`config.mk`:
```
export PLATFORM = ihp-sg13g2
export DESIGN_NAME = cfg_write_arbiter
export DESIGN_NICKNAME = d
export VERILOG_FILES = /design/src/rtl/cfg_write_arbiter.sv
export SDC_FILE = /design/constraint.sdc
export NUM_CORES = 1
export LEC_CHECK = 0
export ABC_AREA = 0
export ABC_CLOCK_PERIOD_IN_PS = 1100
export BUFFER_PORTS_ARGS = -buffer_cell sg13g2_buf_2
export CAP_MARGIN = 20
export CORE_ASPECT_RATIO = 1.4
export CORE_MARGIN = 25
export CORE_UTILIZATION = 30
export CTS_BUF_LIST = sg13g2_buf_4 sg13g2_buf_8
export DETAILED_ROUTE_END_ITERATION = 6
export PLACE_DENSITY = 0.67
export SLEW_MARGIN = 20
export SYNTH_ARGS = -nofsm -noshare
export SYNTH_HDL_FRONTEND = slang
export SYNTH_SLANG_ARGS = --single-unit
```
`constraint.sdc`:
```
create_clock -name clk -period 1.1 [get_ports clk]
set_input_delay 0.22 -clock clk [delete_from_list [all_inputs] [get_ports clk]]
set_output_delay 0.22 -clock clk [all_outputs]
set_load 0.02 [all_outputs]
```
`src/rtl/cfg_write_arbiter.sv`:
```
// cfg_write_arbiter: round-robin arbiter with locked multi-beat sequences onto one registered config write port.
// Define CFG_ARB_STATS_EN to build the per-requester saturating grant counters.
module cfg_write_arbiter #(
  parameter int NUM_REQ      = 2,
  parameter int ADDR_BITS    = 16,
  parameter int DATA_BITS    = 64,
  parameter int LOCK_TIMEOUT = 0
) (
  input  logic                           clk,
  input  logic                           rst_n,
  input  logic [NUM_REQ-1:0]             req_valid,
  output logic [NUM_REQ-1:0]             req_ready,
  input  logic [NUM_REQ*ADDR_BITS-1:0]   req_addr,
  input  logic [NUM_REQ*DATA_BITS-1:0]   req_data,
  input  logic [NUM_REQ-1:0]             req_lock,
  output logic                           cfg_valid,
  output logic [ADDR_BITS-1:0]           cfg_addr,
  output logic [DATA_BITS-1:0]           cfg_data,
  output logic                           lock_abort,
  output logic [NUM_REQ*32-1:0]          grant_count
);
  localparam int IW = NUM_REQ > 1 ? $clog2(NUM_REQ) : 1;
  typedef enum logic {IDLE, LOCKED} state_t;
  state_t r_state, w_next;
  logic [IW-1:0] r_last, r_owner, w_win;
  logic [31:0] r_idle;
  logic w_any, w_acc, w_tmo, w_abort;
  // Descending scan so the nearest index after last_grant is assigned last and wins.
  always_comb begin
    w_win = r_owner;
    w_any = 1'b0;
    if (r_state == IDLE) begin
      for (int k = NUM_REQ; k >= 1; k--)
        if (req_valid[(int'(r_last) + k) % NUM_REQ]) begin
          w_win = IW'((int'(r_last) + k) % NUM_REQ);
          w_any = 1'b1;
        end
    end else begin
      w_any = req_valid[r_owner];
    end
    w_acc = w_any & rst_n;
    req_ready = '0;
    req_ready[w_win] = w_acc;
  end
  always_comb begin
    w_tmo = LOCK_TIMEOUT != 0 && r_state == LOCKED && !req_valid[r_owner] &&
            r_idle == 32'(LOCK_TIMEOUT - 1);
    w_abort = w_tmo;
    w_next = r_state == IDLE ? ((w_acc && req_lock[w_win]) ? LOCKED : IDLE)
           : (w_tmo || (w_acc && !req_lock[w_win])) ? IDLE : LOCKED;
  end
  always_ff @(posedge clk) begin
    if (!rst_n) begin
      r_state    <= IDLE;
      r_last     <= IW'(NUM_REQ - 1);
      r_owner    <= '0;
      r_idle     <= '0;
      cfg_valid  <= 1'b0;
      cfg_addr   <= '0;
      cfg_data   <= '0;
      lock_abort <= 1'b0;
    end else begin
      r_state    <= w_next;
      cfg_valid  <= w_acc;
      lock_abort <= w_abort;
      r_idle     <= (LOCK_TIMEOUT != 0 && r_state == LOCKED && !req_valid[r_owner] && !w_tmo)
                    ? r_idle + 32'd1 : '0;
      if (w_acc) begin
        r_last   <= w_win;
        r_owner  <= w_win;
        cfg_addr <= req_addr[w_win*ADDR_BITS +: ADDR_BITS];
        cfg_data <= req_data[w_win*DATA_BITS +: DATA_BITS];
      end
    end
  end
`ifdef CFG_ARB_STATS_EN
  logic [31:0] r_cnt [NUM_REQ];
  always_ff @(posedge clk) begin
    for (int i = 0; i < NUM_REQ; i++)
      r_cnt[i] <= !rst_n ? '0
                : (w_acc && int'(w_win) == i && r_cnt[i] != '1) ? r_cnt[i] + 32'd1 : r_cnt[i];
  end
  for (genvar g = 0; g < NUM_REQ; g++) begin : g_cnt
    assign grant_count[g*32 +: 32] = r_cnt[g];
  end
`else
  assign grant_count = '0;
`endif
endmodule

```
### After elaboration in Yosys (flattened, before gate mapping)

Cells that the tools add are included.

| storage, ports and cells | value |
|---|---|
| flip-flop bits (word level) | 84 |
| input bits | 166 |
| output and inout bits | 148 |
| logic and storage cells | 44 |

| cells by class | value |
|---|---|
| add/subtract/negate cells | 2 |
| magnitude comparators | 5 |
| shift-type cells | 2 |
| muxes and demuxes | 21 |
| bitwise logic cells | 4 |
| reductions and logical operators | 4 |

Operator list:

| kind | count |
|---|---|
| 128-bit by 8-bit indexed part select with 64-bit output | 1 |
| 32-bit by 6-bit indexed part select with 16-bit output | 1 |
| 1-bit two-way mux | 20 |
| 2-bit by 3-bit less-than comparator with 1-bit output (second input constant) | 2 |
| 1-bit by 2-bit less-than comparator with 1-bit output (second input constant) | 2 |
| 1-bit logical AND | 3 |
| 1-bit adder (second input constant) | 2 |
| 1-bit AND (first input constant) | 2 |
| 2-bit AND | 1 |
| 1-bit AND | 1 |
| 1-bit demux with 1-bit select | 1 |
| 1-bit >= comparator (second input constant) | 1 |
| 1-bit logical NOT | 1 |

### Longest topological paths before layout

Gate-level depths: netlist of the first run.

| logic depth | value |
|---|---|
| depth in word-level cells | 14 |
| depth in mapped cells | 6 |

### Least setup slack after synthesis of the first run

No wires, ideal clock.

| timing path | value |
|---|---|
| kind | input to register |
| from | in req_valid[1] |
| to | reg cfg_data[22] |
| library setup time | 0.126 ns |
| data arrival time | 0.801 ns |
| required time | 0.974 ns |
| slack | 0.173 ns |
| stages | 6 |
| buffers on the path | 2 |
| cells stage by stage | nor2b_2 a221oi_1 buf_8 buf_8 a22oi_1 o21ai_1 |

| between the ends | value |
|---|---|
| cells in the longest elaborated chain, start to end | 7 |
| elaborated cells between the ends (all ways) | 16 |
| those cells by class | shift (1); mux (14); bitwise (1) |

Ends and longest elaborated chain:

| item | RTL line | source |
|---|---|---|
| start, declared | 11 | `input logic [NUM_REQ-1:0] req_valid,` |
| 1-bit two-way mux (implied by the code) (3 in a row) | 34 | `if (req_valid[(int'(r_last) + k) % NUM_REQ]) begin` |
| 1-bit two-way mux (2 in a row) | 34 |  |
| 1-bit two-way mux | 32 | `if (r_state == IDLE) begin` |
| 128-bit by 8-bit indexed part select with 64-bit output or 1-bit AND (tied branches) | 72, 41 |  |
| end signal, assigned | 72 | `cfg_data <= req_data[w_win*DATA_BITS +: DATA_BITS];` |
| end, declared | 18 | `output logic [DATA_BITS-1:0] cfg_data,` |

Several ways; a longest one is shown, not always the timed one. The select of a mux whose other input is x is not followed.
A chain may end at the register's enable or synchronous reset.

### Worst setup path after layout of the first run

| timing path | value |
|---|---|
| from | reg r_state |
| to | reg cfg_data[3] |

| between the ends | value |
|---|---|
| cells in the longest elaborated chain, start to end | 2 |
| elaborated cells between the ends (all ways) | 4 |
| those cells by class | shift (1); mux (2); bitwise (1) |

Ends and longest elaborated chain:

| item | RTL line | source |
|---|---|---|
| start, declared | 24 | `state_t r_state, w_next;` |
| start signal, assigned | 63 | `r_state <= w_next;` |
| 1-bit two-way mux | 32 |  |
| 128-bit by 8-bit indexed part select with 64-bit output or 1-bit AND (tied branches) | 72, 41 |  |

Several ways; a longest one is shown, not always the timed one.

==> results of run 1 <==
## critical path, stage by stage, from the launching register on
cell	delay, ps
dfrbpq_2	210
nor2b_2	40
a221oi_1	120
buf_2	130
buf_8	80
buf_1	80
buf_8	90
buf_8	80
buf_16	70
a22oi_1	80
o21ai_1	60
## area by class of cell
cell class	count	area, µm²
clock buffer	17	401.0
inverter	82	446.3
fill	1487	12980
multi-input combinational	183	1834
sequential	84	4119
timing repair buffer	329	3703
clock inverter	12	65.32
tie	149	1081
## sequential cells by signal (all words and copies together), names as in the netlist
register / flops
cfg_data: 64
r_state: 1
cfg_addr: 16
cfg_valid: 1
r_last: 1
r_owner: 1
## cell usage after synthesis, drive strengths merged
master  number  area share (%)
a21oi        2            0.24
a221oi       1            0.19
a22oi       82              12
and3         1            0.17
and4         1            0.22
buf         92              15
dfrbpq      84              55
inv         82             5.9
nand2        4            0.39
nand2b       3            0.36
nand3        1            0.12
nand3b       1            0.17
nor2         2            0.19
nor2b        1            0.17
nor3         1            0.12
o21ai       83              10
tiehi        1           0.097
tielo        1           0.097
## routing by layer
layer	up-vias	global-route usage (%)	routed length [µm]
Metal4	0	0.09389	923
Metal3	100	10.23	9734
Metal1	2169	-	-
Metal2	1791	19.23	13310
Metal5	-	0	0
## stage by stage
step / hold WS, ps / setup WS [ps]
floorplan: 285.4 / 172.6
global placement: 285.9 / -242.0
detailed placement: 287.4 / -242.9
CTS: 164.8 / -87.08
global route: 164.9 / -122.4
finish: 186.0 / -68.29
## what timing repair did
item                       in CTS  in global routing
setup endpoints to repair      81                 80
pin swaps                       4                 25
setup buffers                  13                  8
gates resized for setup        34                 36
hold buffers                    0                  0
## cell families after synthesis
| logic type | after synthesis | share of synthesized area, % |
|---|---|---|
| other cells | 2 | 0.1935 |
| flops | 84 | 54.84 |
| buf+inv | 174 | 20.72 |
| simple gates | 15 | 1.910 |
| compound gates | 168 | 22.33 |
## how the worst max path moves through the flow
stage / startpoint / endpoint / slack, ps / cells after the start
global route: r_state / req_ready[0] / -120 / 6
global placement: req_valid[1] / cfg_addr[13] / -240 / 7
finish: r_state / cfg_data[3] / -70 / 10
detailed placement: req_valid[1] / cfg_data[47] / -240 / 7
floorplan: req_valid[1] / cfg_data[22] / 170 / 6
CTS: r_state / req_ready[0] / -90 / 6
## report_power, final
part	total, mW	internal (mW)	switching, mW
registers	4.59	4.50	0.0902
logic	1.44	0.666	0.770
clock network	2.00	1.16	0.837
total	8.02	6.32	1.70
==> run metrics, run 1 <==
status complete, but fails checks; failing checks max-fanout violations, negative setup slack; clk slew on worst S/H paths 30 ps; antenna fix cells 0; post-layout instance area 11650 µm²; RSZ-0062 raised after global routing true; max-fanout violation count 1; Max VDD drop 4.849 mV; worst r2r src r_state; Leakage 892.0 nW; R2R setup slack -70 ps; Placer Congestion 0.5924; antenna violations before repair 0; crit path DAT 1270 ps; Synthesis Warnings 1; First DRT Iteration DRCs 313; Worst Hold Class in -> reg; Port Buffers 248; worst hold path startpoint req_data[79]; row count 49; Clock Latency Late Sink 230 ps; Cell Pwr Density 688.6 nW/µm²; Final Hold Viols 0; wire length per cell 28.00 µm; share of layout cells above drive strength 1 38.55%; GRT Total Usage 7.117%; Cells after Synth 443; CTS tree done; WHS Path Cells 3; Layout area overhead 55.21%; period utilization 106.2%; Placed Cells 808; Tapcells 0; CP required 1200 ps; depth of the worst register-to-register path 10; Layout Nets 1012; Setup CP Type reg -> reg; root buffer cell buf_8; Die Height 237.2 µm; Layout Cells excl Fill 856; commonest non-fill, non-tap cells in the layout buf_2, inv_1, tiehi; most common cell after layout, fill and taps aside buf_2; sequential share of the synthesized area 54.84%; Final Util 47.31%; skew final 3.236 ps; max-cap violation count 0; Post-route DRC 0; Setup WS post-layout -68.29 ps; worst-path fanout max 7; drt pass-1 iters 4; clk buf depth 2; Syn Area/Cell 16.94 µm²; crit path time final 1168 ps; Netlist cell types 19; dpl hpwl 20280 µm; vias in the first global route 4187; Worst R2R End cfg_data[3]; Slew @ Worst Pin 141.3 ps; max_slew headroom 94.36%; final setup fails 23; Final TNS setup -647.7 ps; Boundary Pins 314; Hold Crit Endpoint cfg_data[15]; first-pass GRT wire length 32440 µm; TritonCTS Buffers 17; Worst Setup End Kind register; Total Wirelength 23970 µm; Synth Cell Area 7506 µm²; Final Total Pwr 8.023 mW; CP Launch Type register; largest net degree at the start of global routing 17; Die ar. 43560 µm²; Vias/cell 4.743; vias after detailed routing 4060; f_max 0.8560 GHz; dpl cell area 10510 µm²; core area 24630 µm²; CTS sink count 84; grt ovf 0; Final Max Slew Viols 0; Yosys reg bits 84; # H-tree levels 4; Starting Density 30.48%; post-route ant nets 0; Die W 183.7 µm
Note: power is estimated with default switching activity, not from simulation.
==> run 2: changes to the inputs <==
--- a/config.mk
+++ b/config.mk
@@ -9,7 +9,7 @@
 export ABC_CLOCK_PERIOD_IN_PS = 1100
 export BUFFER_PORTS_ARGS = -buffer_cell sg13g2_buf_2
 export CAP_MARGIN = 20
-export CORE_ASPECT_RATIO = 1.4
+export CORE_ASPECT_RATIO = 0.8
 export CORE_MARGIN = 25
 export CORE_UTILIZATION = 30
 export CTS_BUF_LIST = sg13g2_buf_4 sg13g2_buf_8
==> run 2 against run 1 <==
- the flow still finishes with violations (max-fanout violations, negative setup slack)
- combinational power about the same
- clock-buffer cell count unchanged
- register-to-register slack improved by 50 ps
- total power hardly changed
- non-clock buffer count shrank 6
- hold slack better by 2.0 ps
- largest power group unchanged
- highest routed layer unchanged
==> run metrics, run 2 (synthesis results as in run 1) <==
f_max 0.8459 GHz (-1.2%); Final Max Slew Viols 0 (unchanged); first-pass GRT wire length 33880 µm (+4.4%); Slew @ Worst Pin 158.2 ps (+16.87 ps); number of flip-flops under the largest register name 64 (unchanged); Placer Congestion 0.6225 (+5.1%); commonest non-fill, non-tap cells in the layout buf_2, inv_1, tiehi; GRT Total Usage 7.254% (+0.14 points); failing checks max-fanout violations, negative setup slack; Setup CP Type reg -> out; Starting Density 30.47% (about the same); Final TNS setup -266.9 ps (+380.8 ps); drt pass-1 iters 4 (unchanged); root buffer cell buf_8; Post-route DRC 0 (unchanged); critical path cell sequence buf_2 -> nand2b_1 -> and4_2 -> buf_8 -> buf_16 -> buf_16; antenna violations before repair 0 (unchanged); post-route ant nets 0 (unchanged); core area 24640 µm² (about the same); clk slew on worst S/H paths 30 ps (about the same); Die Height 191.5 µm (-19%); Worst Setup End Kind output port; period utilization 107.5% (+1.3 points); Final Hold Viols 0 (unchanged); vias after detailed routing 3912 (-3.6%); clk buf depth 2 (unchanged); Port Buffers 248 (unchanged); Tapcells 0 (unchanged); Layout Cells excl Fill 850 (-0.70%); RSZ-0062 raised after global routing true; max_slew headroom 93.69% (-0.67 points); most common cell after layout, fill and taps aside buf_2; antenna fix cells 0 (unchanged); wire length per cell 28.80 µm (+2.9%); Regs by FF count cfg_data (64), cfg_addr (16); CP required 880 ps (-320 ps); dpl hpwl 20740 µm (+2.3%); Clock Latency Late Sink 230 ps (about the same); worst r2r src r_state; delay of the slowest cell on the worst path 190 ps (-20 ps); Setup WS post-layout -82.17 ps (-13.89 ps); Largest Register cfg_data; Metal4 WL 221 µm (-76%); Layout area overhead 54.53%; Die ar. 43440 µm² (-0.29%); hold slack 187.9 ps (+1.958 ps); largest net degree at the start of global routing 17 (unchanged); final setup fails 18 (-22%); crit path DAT 960 ps (-310 ps); CP dominant cell by count buf_16; R2R setup slack -20 ps (+50 ps); Cell Pwr Density 692.2 nW/µm² (+0.51%); Boundary Pins 314 (unchanged); DR WL Metal3 11420 µm (+17%); Die W 226.9 µm (+23%); status complete, but fails checks; CP Launch Type register; share of layout cells above drive strength 1 38.35% (-0.20 points); Crit-path slowest cell dfrbpq_2; worst setup path end req_ready[1]; CTS tree done; max-cap violation count 0 (unchanged); vias in the first global route 4227 (+0.96%); # H-tree levels 4 (unchanged); Vias/cell 4.602 (-3.0%); TritonCTS Buffers 17 (unchanged); skew final 3.804 ps (+0.5683 ps); row count 37 (-24%); Total Wirelength 24480 µm (+2.2%); Final Total Pwr 8.029 mW (about the same); Metal2 WL 12840 µm (-3.5%); Worst R2R End cfg_data[24]; crit path time final 1182 ps (+13.89 ps); depth of the worst register-to-register path 9 (-1); First DRT Iteration DRCs 212 (-32%); Layout Nets 1006 (-0.59%); grt ovf 0 (unchanged); Placed Cells 806 (-0.25%); Worst Hold Class in -> reg; Max VDD drop 9.360 mV (+93%); worst-path fanout max 4 (-3); CTS sink count 84 (unchanged); max-fanout violation count 1 (unchanged); Leakage 894.6 nW (+0.29%); crit path from r_state
## run 2: cell type report
type                    count  area, µm²
clock inverters            12      65.32
flip-flops and latches     84       4121
tie cells                 149       1081
clock buffers              17      401.0
repair buffers            323       3651
multi-input cells         183       1834
inverters                  82      446.3
fillers                  1514      13040
## run 2: power by group
part	internal, mW	total [mW]	switching [mW]
clock	1.16	1.99	0.834
combinational	0.659	1.44	0.777
sequential	4.50	4.60	0.0978
## run 2: what timing repair did
item / in CTS / in global routing
resized for setup: 44 / 30
hold buffers: 0 / 0
setup buffers: 11 / 7
setup endpoints to repair: 54 / 82
pin swaps: 9 / 15
## run 2: worst max-delay path, delay by kind of cell (launching register included)
family / cells / cell delay [ps]
AND/OR/NAND/NOR: 2 / 230
buffers and inverters: 4 / 300
flip-flops: 1 / 190
## run 2: routing by layer
metal	vias to the layer above	track usage, %	part of all wire, %
Metal4	0	0	0.90
Metal2	1705	16.63	52
Metal3	48	12.77	47
Metal1	2159	-	-
Metal5	-	0	0
## run 2: worst min-delay path by stage
stage | from | end | depth (start not counted)
after detailed placement | cfg_data[60] | cfg_data[60] | 2
after global placement | cfg_data[22] | cfg_data[22] | 2
after CTS | req_data[80] | cfg_data[16] | 3
after global routing | req_data[80] | cfg_data[16] | 3
after floorplan | rst_n | r_last | 1
final | req_data[80] | cfg_data[16] | 3
## run 2: through the flow
stage	util [%]	worst slack (ps)	area, µm²
6_report	47.08	-82.17	11600
5_1_grt	47.08	-147.0	11600
3_3_place_gp	42.17	-24.28	10390
4_1_cts	45.93	-76.64	11320
3_5_place_dp	42.23	-512.7	10400
2_1_floorplan	-	172.6	8573
==> run 3: changes to the inputs <==
--- a/config.mk
+++ b/config.mk
@@ -6,15 +6,14 @@
 export NUM_CORES = 1
 export LEC_CHECK = 0
 export ABC_AREA = 0
-export ABC_CLOCK_PERIOD_IN_PS = 1100
 export BUFFER_PORTS_ARGS = -buffer_cell sg13g2_buf_2
 export CAP_MARGIN = 20
 export CORE_ASPECT_RATIO = 0.8
-export CORE_MARGIN = 25
+export CORE_MARGIN = 30
 export CORE_UTILIZATION = 30
 export CTS_BUF_LIST = sg13g2_buf_4 sg13g2_buf_8
 export DETAILED_ROUTE_END_ITERATION = 6
-export PLACE_DENSITY = 0.67
+export PLACE_DENSITY = 0.69
 export SLEW_MARGIN = 20
 export SYNTH_ARGS = -nofsm -noshare
 export SYNTH_HDL_FRONTEND = slang
==> constraint.sdc (replaced) <==
create_clock -name clk -period 1 [get_ports clk]
set_input_delay 0.2 -clock clk [delete_from_list [all_inputs] [get_ports clk]]
set_output_delay 0.2 -clock clk [all_outputs]
set_load 0.02 [all_outputs]
==> run 3 against run 2 <==
- the run still ends with max-fanout violations, negative setup slack unresolved
- sequential share of layout area down 0.72 points
- combinational power rose by 15%
- non-clock buffer count increased by 2
- wire length rose by 6.0%
- highest routed layer unchanged
- critical path depth is 1 lower
- largest power group unchanged
- first-iteration DRC count is 11% lower
- register-to-register slack lost 140 ps
- clock-buffer cell count stayed put
==> run metrics, run 3 (synthesis results as in run 1) <==
status complete, but fails checks; failing checks max-fanout violations, negative setup slack; Final Max Slew Viols 0 (unchanged); antenna fix cells 0 (unchanged); R2R setup slack -160 ps (-140 ps); skew final 3.176 ps (-0.6288 ps); core area 24640 µm² (unchanged); Levels on crit path 5 (-1); clk buf depth 2 (unchanged); grt ovf 0 (unchanged); Post-route DRC 0 (unchanged); Slew @ Worst Pin 181.7 ps (+23.48 ps); max_slew headroom 92.75% (-0.94 points); crit path time final 1169 ps; final setup fails 82 (+64); Layout area overhead 57.67%; Worst Hold Class in -> reg; Crit-path slowest cell and4_2; drt pass-1 iters 4 (unchanged); Layout Cells excl Fill 852 (+0.24%); Multi-input gate area 1836 µm² (about the same); Boundary Pins 314 (unchanged); TritonCTS Buffers 17 (unchanged); first-pass GRT wire length 34360 µm (+1.4%); f_max 0.8557 GHz; most common cell after layout, fill and taps aside buf_2; Port Buffers 248 (unchanged); Placed Cells 811 (+0.62%); row count 37 (unchanged); post-layout instance area 11840 µm² (+2.0%); dpl cell area 10730 µm² (+3.2%); Setup WS post-layout -168.6 ps (-86.41 ps); max-cap violation count 0 (unchanged); Worst Setup End Kind output port; crit path DAT 970 ps (about the same); largest net degree at the start of global routing 17 (unchanged); vias after detailed routing 3947 (+0.89%); Filler Cells Inserted 1499 (-0.99%); Critical path buffers and inverters 3 (-1); Largest Register cfg_data; Tapcells 0 (unchanged); Setup CP Type reg -> out; RSZ-0062 raised after global routing true; root buffer cell buf_8; CTS sink count 84 (unchanged); max-fanout violation count 1 (unchanged); Die ar. 47720 µm² (+9.9%); clk slew on worst S/H paths 30 ps (about the same); CP dominant cell by count buf_16; Placer Congestion 0.6110 (-1.8%); GRT Total Usage 6.865% (-0.39 points); period utilization 116.9%; Final Hold Viols 0 (unchanged); dpl ws -169.2 ps (+343.6 ps); # H-tree levels 4 (unchanged); CTS tree done; commonest non-fill, non-tap cells in the layout buf_2, inv_1, tiehi; CP required 800 ps (-80 ps); number of flip-flops under the largest register name 64 (unchanged); WHS Path Cells 3 (unchanged); antenna violations before repair 0 (unchanged); CTS Hold Bufs 0 (unchanged); share of layout cells above drive strength 1 38.03% (-0.32 points); critical path cell sequence nand2b_2 -> and4_2 -> buf_16 -> buf_16 -> buf_16; Clock Latency Late Sink 230 ps (about the same); Cell Pwr Density 751.9 nW/µm² (+8.6%); delay of the slowest cell on the worst path 220 ps (+30 ps); depth of the worst register-to-register path 9 (unchanged); Starting Density 30.47% (unchanged); CP delay by family, top simple AND/OR/NAND/NOR gates; post-route ant nets 0 (unchanged); Sequential Area 4119 µm² (about the same); worst-path fanout max 4 (unchanged); Vias/cell 4.633 (+0.66%); Total Wirelength 25950 µm (+6.0%); Regs by FF count cfg_data (64), cfg_addr (16); Max VDD drop 24.69 mV (+160%); hold slack 163.5 ps (-24.44 ps); Leakage 884.2 nW (-1.2%); Die W 236.9 µm (+4.4%); vias in the first global route 4259 (+0.76%); CP Launch Type register; dpl hpwl 22030 µm (+6.2%); First DRT Iteration DRCs 189 (-11%); Die Height 201.5 µm (+5.2%); Layout Nets 1008 (+0.20%); wire length per cell 30.46 µm (+5.7%); Final Total Pwr 8.899 mW (+11%)
-- run 3: cell count changes in the layout (fill, tap and decap cells not counted), sizes merged --
cell and delta:
buf +2
-- run 3: layout make-up --
cell class	count	area share [%]
clock buffer	17	3.388
clock inverter	12	0.5519
inverter	82	3.771
multi-input combinational	183	15.51
sequential	84	34.80
tie	149	9.137
timing repair buffer	325	32.84
-- run 3: final timing paths --
| kind | from | endpoint |
|---|---|---|
| max | r_owner | req_ready[1] |
| min | req_data[98] | cfg_data[34] |
| max reg2reg | r_owner | cfg_addr[2] |
| min reg2reg | cfg_data[3] | cfg_data[3] |
-- run 3: metal layers --
metal	global-route usage, %	vias to the layer above	routed length, µm	part of all wire [%]
Metal1	-	2165	-	-
Metal2	15.97	1748	13470	52
Metal3	11.90	34	12240	47
Metal4	0	0	229	0.88
Metal5	0	-	0	0
-- run 3: tightest hold or removal path: stages --
cell	delay (ps)
buf_2	50
a22oi_1	50
o21ai_1	30
-- run 3: timing repair --
| item | in CTS | in global routing |
|---|---|---|
| pin swaps | 17 | 11 |
| endpoints found under the setup margin | 83 | 83 |
| setup buffers | 10 | 2 |
| gates resized for setup | 37 | 15 |
-- run 3: power by group --
part           switching [mW]  internal (mW)  total (mW)
clock network           0.919           1.27        2.19
registers               0.106           4.95        5.06
logic                   0.875          0.773        1.65
-- run 3: per-stage QoR --
stage	util (%)	setup TNS, ps
2_1_floorplan	-	0
3_3_place_gp	43.56	-8483
3_5_place_dp	43.56	-9492
4_1_cts	47.46	-10440
5_1_grt	48.04	-14590
6_report	48.04	-8395
